--- config.mk ---
export PLATFORM = ihp-sg13g2
export DESIGN_NAME = ni_xfer_ctrl
export DESIGN_NICKNAME = d
export VERILOG_FILES = /design/src/rtl/ni_xfer_ctrl.sv
export SDC_FILE = /design/constraint.sdc
export NUM_CORES = 1
export LEC_CHECK = 0
export ABC_AREA = 1
export CORE_MARGIN = 22
export CORE_UTILIZATION = 55
export CTS_BUF_LIST = sg13g2_buf_16
export DETAILED_ROUTE_END_ITERATION = 10
export DONT_BUFFER_PORTS = 1
export PLACE_DENSITY = 0.77
export SYNTH_ARGS = -nofsm -noshare
export SYNTH_HDL_FRONTEND = slang
export SYNTH_SLANG_ARGS = --single-unit
--- constraint.sdc ---
create_clock -name clk -period 0.9 [get_ports clk]
set_input_delay 0.045 -clock clk [delete_from_list [all_inputs] [get_ports clk]]
set_output_delay 0.045 -clock clk [all_outputs]
set_load 0.01 [all_outputs]
--- src/rtl/ni_xfer_ctrl.sv ---
// Send/receive sequencer between the MIPS decode stage and the network interface.
// Stalls the pipeline while a transfer is pending and abandons it after TIMEOUT cycles.
module ni_xfer_ctrl #(
  parameter int DATA_W  = 32,
  parameter int DEST_W  = 2,
  parameter int REG_W   = 5,
  parameter int TIMEOUT = 255
) (
  input  logic              clk,
  input  logic              rst_n,
  input  logic              out_req,
  input  logic [DEST_W-1:0] out_dest,
  input  logic [DATA_W-1:0] out_data,
  input  logic              in_req,
  input  logic [REG_W-1:0]  in_rd,
  input  logic              mips_ni,
  input  logic              data_valid,
  input  logic [DATA_W-1:0] ni_data_in,
  output logic              proc_valid,
  output logic [DEST_W-1:0] dest_add,
  output logic [DATA_W-1:0] proc_data,
  output logic              proc_ready_in,
  output logic              stall,
  output logic              wb_en,
  output logic [REG_W-1:0]  wb_addr,
  output logic [DATA_W-1:0] wb_data,
  output logic              timeout_err
);

  localparam int CNT_W = $clog2(TIMEOUT + 1);
  localparam logic [CNT_W-1:0] CNT_LAST = CNT_W'(TIMEOUT - 1);

  typedef enum logic [1:0] {IDLE, SEND, RECV, DONE} state_t;

  state_t             state, state_nxt;
  logic [CNT_W-1:0]   cnt, cnt_nxt;
  logic [REG_W-1:0]   rd_q, rd_nxt;
  logic               pv_nxt, prr_nxt, wb_en_nxt, err_nxt;
  logic [DEST_W-1:0]  dest_nxt;
  logic [DATA_W-1:0]  pdata_nxt, wb_data_nxt;
  logic [REG_W-1:0]   wb_addr_nxt;
  logic               expired;

  assign expired = (cnt == CNT_LAST);

  always_comb begin
    state_nxt   = state;
    cnt_nxt     = cnt;
    rd_nxt      = rd_q;
    pv_nxt      = proc_valid;
    prr_nxt     = proc_ready_in;
    dest_nxt    = dest_add;
    pdata_nxt   = proc_data;
    wb_en_nxt   = 1'b0;
    wb_addr_nxt = wb_addr;
    wb_data_nxt = wb_data;
    err_nxt     = timeout_err;
    case (state)
      IDLE: begin
        if (out_req) begin
          state_nxt = SEND;
          pv_nxt    = 1'b1;
          dest_nxt  = out_dest;
          pdata_nxt = out_data;
          cnt_nxt   = '0;
        end else if (in_req) begin
          state_nxt = RECV;
          prr_nxt   = 1'b1;
          rd_nxt    = in_rd;
          cnt_nxt   = '0;
        end
      end
      SEND: begin
        // a handshake on the expiry edge still completes normally
        if (mips_ni) begin
          pv_nxt    = 1'b0;
          state_nxt = DONE;
        end else if (expired) begin
          pv_nxt    = 1'b0;
          err_nxt   = 1'b1;
          state_nxt = DONE;
        end else if (cnt != '1) begin
          cnt_nxt = cnt + CNT_W'(1);
        end
      end
      RECV: begin
        if (data_valid) begin
          prr_nxt     = 1'b0;
          wb_en_nxt   = 1'b1;
          wb_addr_nxt = rd_q;
          wb_data_nxt = ni_data_in;
          state_nxt   = DONE;
        end else if (expired) begin
          prr_nxt   = 1'b0;
          err_nxt   = 1'b1;
          state_nxt = DONE;
        end else if (cnt != '1) begin
          cnt_nxt = cnt + CNT_W'(1);
        end
      end
      DONE: state_nxt = IDLE;
      default: state_nxt = IDLE;
    endcase
  end

  always_ff @(posedge clk) begin
    if (!rst_n) begin
      state         <= IDLE;
      cnt           <= '0;
      rd_q          <= '0;
      proc_valid    <= 1'b0;
      dest_add      <= '0;
      proc_data     <= '0;
      proc_ready_in <= 1'b0;
      wb_en         <= 1'b0;
      wb_addr       <= '0;
      wb_data       <= '0;
      timeout_err   <= 1'b0;
    end else begin
      state         <= state_nxt;
      cnt           <= cnt_nxt;
      rd_q          <= rd_nxt;
      proc_valid    <= pv_nxt;
      dest_add      <= dest_nxt;
      proc_data     <= pdata_nxt;
      proc_ready_in <= prr_nxt;
      wb_en         <= wb_en_nxt;
      wb_addr       <= wb_addr_nxt;
      wb_data       <= wb_data_nxt;
      timeout_err   <= err_nxt;
    end
  end

  assign stall = rst_n && (((state == IDLE) && (out_req || in_req)) ||
                           (state == SEND) || (state == RECV));

endmodule

==> out/summary.txt, run 1 <==
status = finished, violations left
failing checks = negative hold slack, max-fanout violations, negative setup slack
Fin. Hold Viols = 77
IO Count = 153
hold endpoint = wb_data[3]
critical path class = reg -> reg
share of cells above drive strength 1 = 15.5%
Root Driver = buf_16
Cells after Synth = 449
mean post-synth cell area = 16.2 um2
initial antenna violation count = 0
via count = 3797
most frequent cells in the layout = tiehi (90), inv_1 (89), a21oi_1 (83), dfrbpq_1 (83), o21ai_1 (80)
Final Non-Filler Cells = 669
hold_ws = -0.0623 ns
Core ar. = 13000 um2
worst skew pair latency = 0.21 ns
PwrDens = 1020 nW/um2
Fin Clk Skew = 0.00568 ns
crit path launch type = flip-flop
initial core utilization = 56.1%
n_taps = 0
RSZ-0062 raised after global routing = yes
#FFs+latches synth = 90
Die X = 159 um
Layout area overhead = 51.5%
# DRC = 0
highest clock rate = 1000 MHz
chip height = 159 um
Least-Margin Pin Slew = 0.234 ns
Yosys top cell by area = dfrbpq_1
Routed Antenna Nets = 0
Worst Hold Depth = 2
Rel. slew slack = 90.7%
Worst Min Path Start = rst_n
first-pass GRT wire length = 26.5 mm
Synth Warn # = 1
Synth cell types = 20
Syn Std Cell Area = 7300 um2
final max-slew violation count = 0
worst-case clock buffer depth = 2
r2r startpoint = state[0]
First-pass DRT Iterations = 5
port bufs = 0
Total Power = 11.2 mW
CP endpoint kind = flip-flop
# diodes = 0
Clock transition at path regs = 0.03 ns
Routed WL = 19.7 mm
Final Cycle Share = 111%
Fillers = 417
DRT iter0 DRCs = 235
HPWL Detailed = 12.4 mm
TritonCTS Buffers = 17
post-synthesis mux area share = 0%
maxcap violations = 0
register area share after synthesis = 60.4%
worst reg-to-reg path cell count = 8
top post-synthesis cells by area = dfrbpq_1 (60%), a21oi_1 (11%), o21ai_1 (9.9%)
XOR/XNOR Fraction of Synth Area = 0.199%
Worst Path Required = 0.98 ns
Hold Path Class = in -> reg
row cnt = 30
PnR worst setup slack = -0.100 ns
reg2reg setup slack = -0.10 ns
vias in the first global route = 3494
post-synthesis compound-gate area fraction = 20.8%
Final #Nets = 742
DR vias/cell = 5.68
Total GRT Usage = 9.39%
Die ar. = 25300 um2
placed cells = 573
Yosys top cell area share = 60.4%
leakage = 236 nW
most common cell after layout, fill and taps aside = tiehi
routability congestion estimate = 0.591
gr ovfl total = 0
clock tree sinks = 90
r2r endpoint = wb_data[5]
Routed wire per std cell = 29.4 um
CP max FO = 8
peak supply drop = 12.8 mV
largest net degree at the start of global routing = 82
Final Critical Period = 1.00 ns
Crit path arrival time = 1.09 ns
pins over their fanout limit = 1
H-tree depth = 4
CTS tree = built
post-synthesis simple-gate area fraction = 8.95%
final setup fails = 71
largest family of logic cells by synthesized area = compound AO/OA/AOI/OAI gates
[cell families after synthesis]
family,count (synthesis)
other cells,1
simple gates,78
compound gates,167
buf+inv,112
xor+xnor,1
flops,90
[worst max path at each step]
stage | from | end | slack (ns) | depth (start not counted)
3_5_place_dp | state[0] | wb_data[3] | -0.10 | 6
5_1_grt | state[1] | proc_data[8] | -0.15 | 6
2_1_floorplan | state[1] | cnt[0] | 0.02 | 8
6_report | state[0] | wb_data[5] | -0.10 | 8
3_3_place_gp | state[0] | cnt[7] | -0.06 | 8
4_1_cts | state[0] | cnt[7] | -0.07 | 10
[flip-flops by register name (all words and copies together), names as in the netlist]
name           count
state              2
proc_data         32
rd_q               5
proc_valid         1
wb_en              1
dest_add           2
cnt                8
proc_ready_in      1
wb_data           32
wb_addr            5
timeout_err        1
[per-layer routing]
layer   up-vias  wire length (um)  global-route usage, %
Metal1     1879                 -                      -
Metal2     1754             11100                   26.2
Metal3      164              7480                   13.0
Metal4        0              1100                      0
Metal5        -                 0                      0
[what timing repair did]
item | in CTS | in global routing
hold endpoints to repair | 79 | 31
resized for setup | 16 | 84
setup endpoints to repair | 80 | 86
pin swaps | 9 | 34
hold buffers | 49 | 3
cloned | 0 | 0
setup buffers | 9 | 14
[cells in the mapped netlist]
library cell,number
dfrbpq_1,90
a21oi_1,87
inv_1,84
o21ai_1,80
nand2_1,27
nor2_1,20
buf_1,15
nand3_1,10
buf_2,8
nand2_2,6
nor2_2,6
nor3_1,4
buf_4,3
inv_2,2
nor2b_1,2
nand3b_1,1
nand4_1,1
nor2b_2,1
tiehi,1
xnor2_1,1
[report_power, final]
part | internal, mW | switching [mW]
clock | 2.74 | 1.25
combinational | 0.690 | 0.528
sequential | 5.81 | 0.210
total | 9.24 | 1.99
[final cells by class]
cell class / instances / area, um2 / share of cell area, %
multi-input cells: 246 / 2250 / 20.3
repair buffers: 134 / 2450 / 22.2
inverters: 86 / 477 / 4.32
clock buffers: 17 / 771 / 6.98
clock inverters: 6 / 32.7 / 0.295
flip-flops and latches: 90 / 4420 / 40.0
tie cells: 90 / 653 / 5.91
[worst max-delay path, cell delays in order, from the launching register on]
cell	delay (ns)
dfrbpq_2	0.21
inv_4	0.04
nand3_1	0.07
buf_4	0.10
buf_8	0.08
buf_16	0.09
buf_16	0.08
o21ai_1	0.15
a21oi_2	0.06
[per-stage QoR]
| step | area, um2 | hold WS [ns] | setup WS (ns) | utilization, % | setup TNS, ns |
|---|---|---|---|---|---|
| global route | 11100 | -0.0679 | -0.146 | 85.0 | -7.28 |
| floorplan | 7940 | 0.186 | 0.0206 | - | 0 |
| CTS | 10100 | -0.0728 | -0.0712 | 77.3 | -1.21 |
| detailed placement | 8290 | 0.171 | -0.105 | 63.7 | -3.41 |
| global placement | 8290 | 0.166 | -0.0569 | 63.7 | -1.07 |
| finish | 11100 | -0.0623 | -0.100 | 85.0 | -3.11 |
No activity file was read; power rests on OpenSTA's default activity.
==> run 2: changes to the inputs <==
--- a/config.mk
+++ b/config.mk
@@ -6,6 +6,7 @@
 export NUM_CORES = 1
 export LEC_CHECK = 0
 export ABC_AREA = 1
+export CORE_ASPECT_RATIO = 0.5
 export CORE_MARGIN = 22
 export CORE_UTILIZATION = 55
 export CTS_BUF_LIST = sg13g2_buf_16
==> out/summary.txt, run 2 (synthesis results as in run 1) <==
CP endpoint kind = flip-flop
DRT iter0 DRCs = 184
first-pass GRT wire length = 23.9 mm
worst-case clock buffer depth = 2
Rel. slew slack = 92.9%
crit path launch type = flip-flop
Layout area overhead = 46.3%
share of cells above drive strength 1 = 15.0%
IO Count = 153
Clock transition at path regs = 0.03 ns
initial antenna violation count = 0
H-tree depth = 4
Hold Path Class = in -> reg
chip height = 125 um
row cnt = 21
routed wl Metal3 = 6.86 mm
n_taps = 0
Die X = 207 um
final core utilization = 82.7%
Root Driver = buf_16
Fin. Hold Viols = 79
leakage = 246 nW
final max-slew violation count = 0
routability congestion estimate = 0.539
clock tree sinks = 90
worst slack, placed = -0.232 ns
Total GRT Usage = 8.33%
Metal2 Routed Length = 11.3 mm
Crit path arrival time = 1.18 ns
DR vias/cell = 5.64
reg2reg setup slack = -0.20 ns
Core ar. = 12900 um2
Regs by FF count = proc_data (32), wb_data (32), cnt (8)
Final Instance Area = 10700 um2
peak supply drop = 20.5 mV
HPWL Detailed = 12.2 mm
port bufs = 0
Final #Nets = 740
highest clock rate = 913 MHz
Final Cycle Share = 122%
# DRC = 0
PwrDens = 1040 nW/um2
Die ar. = 26000 um2
First-pass DRT Iterations = 4
final setup fails = 84
status = finished, violations left
Least-Margin Pin Slew = 0.179 ns
largest net degree at the start of global routing = 82
initial core utilization = 56.5%
Fillers = 427
# diodes = 0
critical path class = reg -> reg
Routed wire per std cell = 28.5 um
Routed WL = 19.0 mm
RSZ-0062 raised after global routing = yes
Routed Antenna Nets = 0
maxcap violations = 0
Fin Clk Skew = 0.00731 ns
PnR worst setup slack = -0.195 ns
CTS tree = built
vias in the first global route = 3342
Post-DP Area = 8320 um2
hold_ws = -0.0734 ns
most frequent cells in the layout = inv_1 (90), tiehi (90), dfrbpq_1 (85), a21oi_1 (83), o21ai_1 (80)
worst skew pair latency = 0.21 ns
failing checks = negative hold slack, max-fanout violations, negative setup slack
Metal4 WL = 842 um
via count = 3763
CP max FO = 8
setup TNS = -5.78 ns
TritonCTS Buffers = 17
Final Critical Period = 1.10 ns
gr ovfl total = 0
pins over their fanout limit = 1
Worst Path Required = 0.99 ns
[run 2: cell count changes in the layout (fill, tap and decap cells not counted), moves of 2 or more]
cell      delta
buf_1        +4
nand2_1      -4
nor3_1       -2
nand2_2      +4
dfrbpq_1     +2
dfrbpq_2     -2
buf_16      -10
buf_8        -3
buf_4        +5
nor3_2       +2
[run 2: what timing repair did]
| action | in CTS | in global routing |
|---|---|---|
| setup buffers | 12 | 9 |
| pin swaps | 13 | 19 |
| hold buffers | 9 | 44 |
| endpoints found under the setup margin | 83 | 89 |
| resized for setup | 28 | 42 |
| hold endpoints to repair | 80 | 69 |
[run 2: cell type report]
class | instances | area, um2 | area share (%)
flip-flops and latches | 90 | 4420 | 41.4
repair buffers | 132 | 2050 | 19.2
inverters | 86 | 472 | 4.42
tie cells | 90 | 653 | 6.12
clock inverters | 6 | 32.7 | 0.306
clock buffers | 17 | 771 | 7.22
multi-input cells | 246 | 2280 | 21.3
[run 2: worst max-delay path, stage by stage (launching register included)]
cell and delay, ns:
dfrbpq_2 0.20, nor2_2 0.09, buf_2 0.10, nand2_2 0.07, buf_8 0.12, buf_8 0.08, buf_16 0.07, o21ai_1 0.14
a21oi_1 0.08
[run 2: path summary, 6_finish.rpt]
check / startpoint / end / cells after the start
worst min register to register: rd_q[1] / rd_q[1] / 2
worst max register to register: state[0] / proc_data[8] / 8
worst max-delay path: state[0] / proc_data[8] / 8
worst min-delay path: rst_n / wb_data[7] / 2
[run 2: per-stage QoR]
step	std cells	power [mW]	hold WS, ns
after floorplan	538	6.41	0.186
after global placement	569	6.62	0.166
after detailed placement	570	6.66	0.166
after CTS	614	10.8	-0.0761
after global routing	667	11.4	-0.0658
final	667	11.1	-0.0734
[run 2: power by group]
group	internal (mW)	switching (mW)
Combinational	0.578	0.510
Sequential	5.81	0.209
Clock	2.74	1.27
Total	9.13	1.99
[run 2: layer usage]
metal | part of all wire (%) | vias up | GRT usage, %
Metal1 | - | 1862 | -
Metal2 | 59 | 1769 | 23.0
Metal3 | 36 | 130 | 11.6
Metal4 | 4.4 | 2 | 0.104
Metal5 | 0 | - | 0
==> run 3: changes to the inputs <==
--- a/config.mk
+++ b/config.mk
@@ -6,7 +6,7 @@
 export NUM_CORES = 1
 export LEC_CHECK = 0
 export ABC_AREA = 1
-export CORE_ASPECT_RATIO = 0.5
+export CORE_ASPECT_RATIO = 0.75
 export CORE_MARGIN = 22
 export CORE_UTILIZATION = 55
 export CTS_BUF_LIST = sg13g2_buf_16
==> out/summary.txt, run 3 (synthesis results as in run 1) <==
status = finished, violations left
failing checks = negative hold slack, max-fanout violations, negative setup slack
Net Switching = 2.01 mW
Final Cycle Share = 117%
routability congestion estimate = 0.575
TritonCTS Buffers = 17
critical path's top delay family = buffers and inverters
Routed WL = 19.7 mm
Die ar. = 25400 um2
CP max FO = 8
Buf/Inv on CP = 4
DRT iter0 DRCs = 300
vias in the first global route = 3435
chip height = 144 um
Fin Clk Skew = 0.00691 ns
Routed wire per std cell = 28.5 um
gr ovfl total = 0
Fillers = 366
crit path launch type = flip-flop
Core ar. = 13000 um2
Routed Antenna Nets = 0
Crit path arrival time = 1.14 ns
maxcap violations = 0
Hold Path Class = in -> reg
Root Driver = buf_16
Flop pwr share = 53.5%
Total GRT Usage = 8.84%
clock tree sinks = 90
PnR worst setup slack = -0.155 ns
CP max stage cell = dfrbpq_2
Final #Nets = 764
# DRC = 0
most common cell after layout, fill and taps aside = tiehi
CP endpoint kind = flip-flop
power share of the clock group = 35.3%
pins over their fanout limit = 2
largest net degree at the start of global routing = 82
share of cells above drive strength 1 = 16.8%
worst slack, placed = -0.0961 ns
PwrDens = 1000 nW/um2
DR vias/cell = 5.71
Layout area overhead = 53.7%
hold_ws = -0.0582 ns
n_taps = 0
Logic pwr share = 11.2%
Worst path max stage delay = 0.21 ns
Die X = 177 um
port bufs = 0
most used routing layer in global routing = Metal2
Least-Margin Pin Slew = 0.335 ns
first-pass GRT wire length = 24.7 mm
via count = 3948
Clock transition at path regs = 0.02 ns
routed wl Metal3 = 7.59 mm
worst-case clock buffer depth = 2
Final Non-Filler Cells = 691
internal cell power = 9.25 mW
highest clock rate = 948 MHz
Worst Path Required = 0.99 ns
Metal2 Routed Length = 11.2 mm
initial antenna violation count = 0
Final Critical Period = 1.05 ns
Fin. Hold Viols = 51
final setup fails = 81
H-tree depth = 4
peak supply drop = 14.4 mV
final core utilization = 86.1%
HPWL Detailed = 12.1 mm
Regs by FF count = proc_data (32), wb_data (32), cnt (8)
Switching Fraction = 17.8%
leakage = 238 nW
IO Count = 153
critical path class = reg -> reg
RSZ-0062 raised after global routing = yes
placed cells = 584
worst skew pair latency = 0.21 ns
CTS tree = built
# diodes = 0
final max-slew violation count = 0
sequence of cells on the critical path = inv_4 -> nand3_1 -> buf_8 -> buf_16 -> buf_8 -> o21ai_1 -> a21oi_1
GR Util Metal2 = 23.8%
row cnt = 26
most frequent cells in the layout = tiehi (90), inv_1 (89), dfrbpq_1 (86), o21ai_1 (80), a21oi_1 (68)
Metal4 Use GR = 0%
initial core utilization = 56.0%
Metal4 WL = 907 um
CP most frequent cell = buf_8
First-pass DRT Iterations = 4
Rel. slew slack = 86.7%
Metal3 GRT Util = 13.1%
run 3: final cells by class:
| cell class | count | area [um2] | share of cell area [%] |
|---|---|---|---|
| Sequential cell | 90 | 4420 | 39.4 |
| Clock inverter | 6 | 32.7 | 0.291 |
| Inverter | 86 | 477 | 4.26 |
| Clock buffer | 17 | 771 | 6.88 |
| Timing Repair Buffer | 156 | 2530 | 22.5 |
| Multi-Input combinational cell | 246 | 2340 | 20.8 |
| Tie cell | 90 | 653 | 5.83 |
run 3: worst register-to-register path: stages (launching register included):
cell and delay [ns]:
dfrbpq_2 0.21, inv_4 0.04, nand3_1 0.16, buf_8 0.17, buf_16 0.10, buf_8 0.07, o21ai_1 0.12, a21oi_1 0.06
run 3: through the flow:
step / cell area (um2) / setup TNS [ns] / total power [mW]
6_report: 11200 / -5.09 / 11.3
3_5_place_dp: 8380 / -3.91 / 6.67
3_3_place_gp: 8380 / -1.39 / 6.64
5_1_grt: 11200 / -8.96 / 11.5
4_1_cts: 10100 / -1.04 / 10.8
2_1_floorplan: 7940 / 0 / 6.41
run 3: metal layers:
layer   vias up  share of wire, %
Metal2     1852                57
Metal5        -             0.061
Metal4        6               4.6
Metal1     1918                 -
Metal3      172                39
run 3: path summary, 6_finish.rpt:
kind | slack, ns | to | start | depth (start not counted)
setup / recovery | -0.15 | wb_data[23] | state[0] | 7
hold / removal | -0.06 | wb_data[18] | rst_n | 2
setup reg to reg | -0.15 | wb_data[23] | state[0] | 7
hold reg to reg | 0.29 | wb_addr[4] | rd_q[4] | 2
run 3: repair_timing:
action | 4_1_cts | 5_1_grt
setup endpoints to repair | 78 | 85
hold buffers | 35 | 20
setup buffers | 10 | 21
endpoints found under the hold margin | 76 | 36
gates resized for setup | 33 | 78
pin swaps | 20 | 32
run 3: power by group through the flow:
stage	Clock [mW]	Sequential [mW]	Combinational, mW
after global routing	4.12	6.04	1.35
after floorplan	0	5.98	0.436
after detailed placement	0	6.06	0.618
final	3.98	6.02	1.26
after CTS	4.00	6.02	0.825
after global placement	0	6.05	0.593
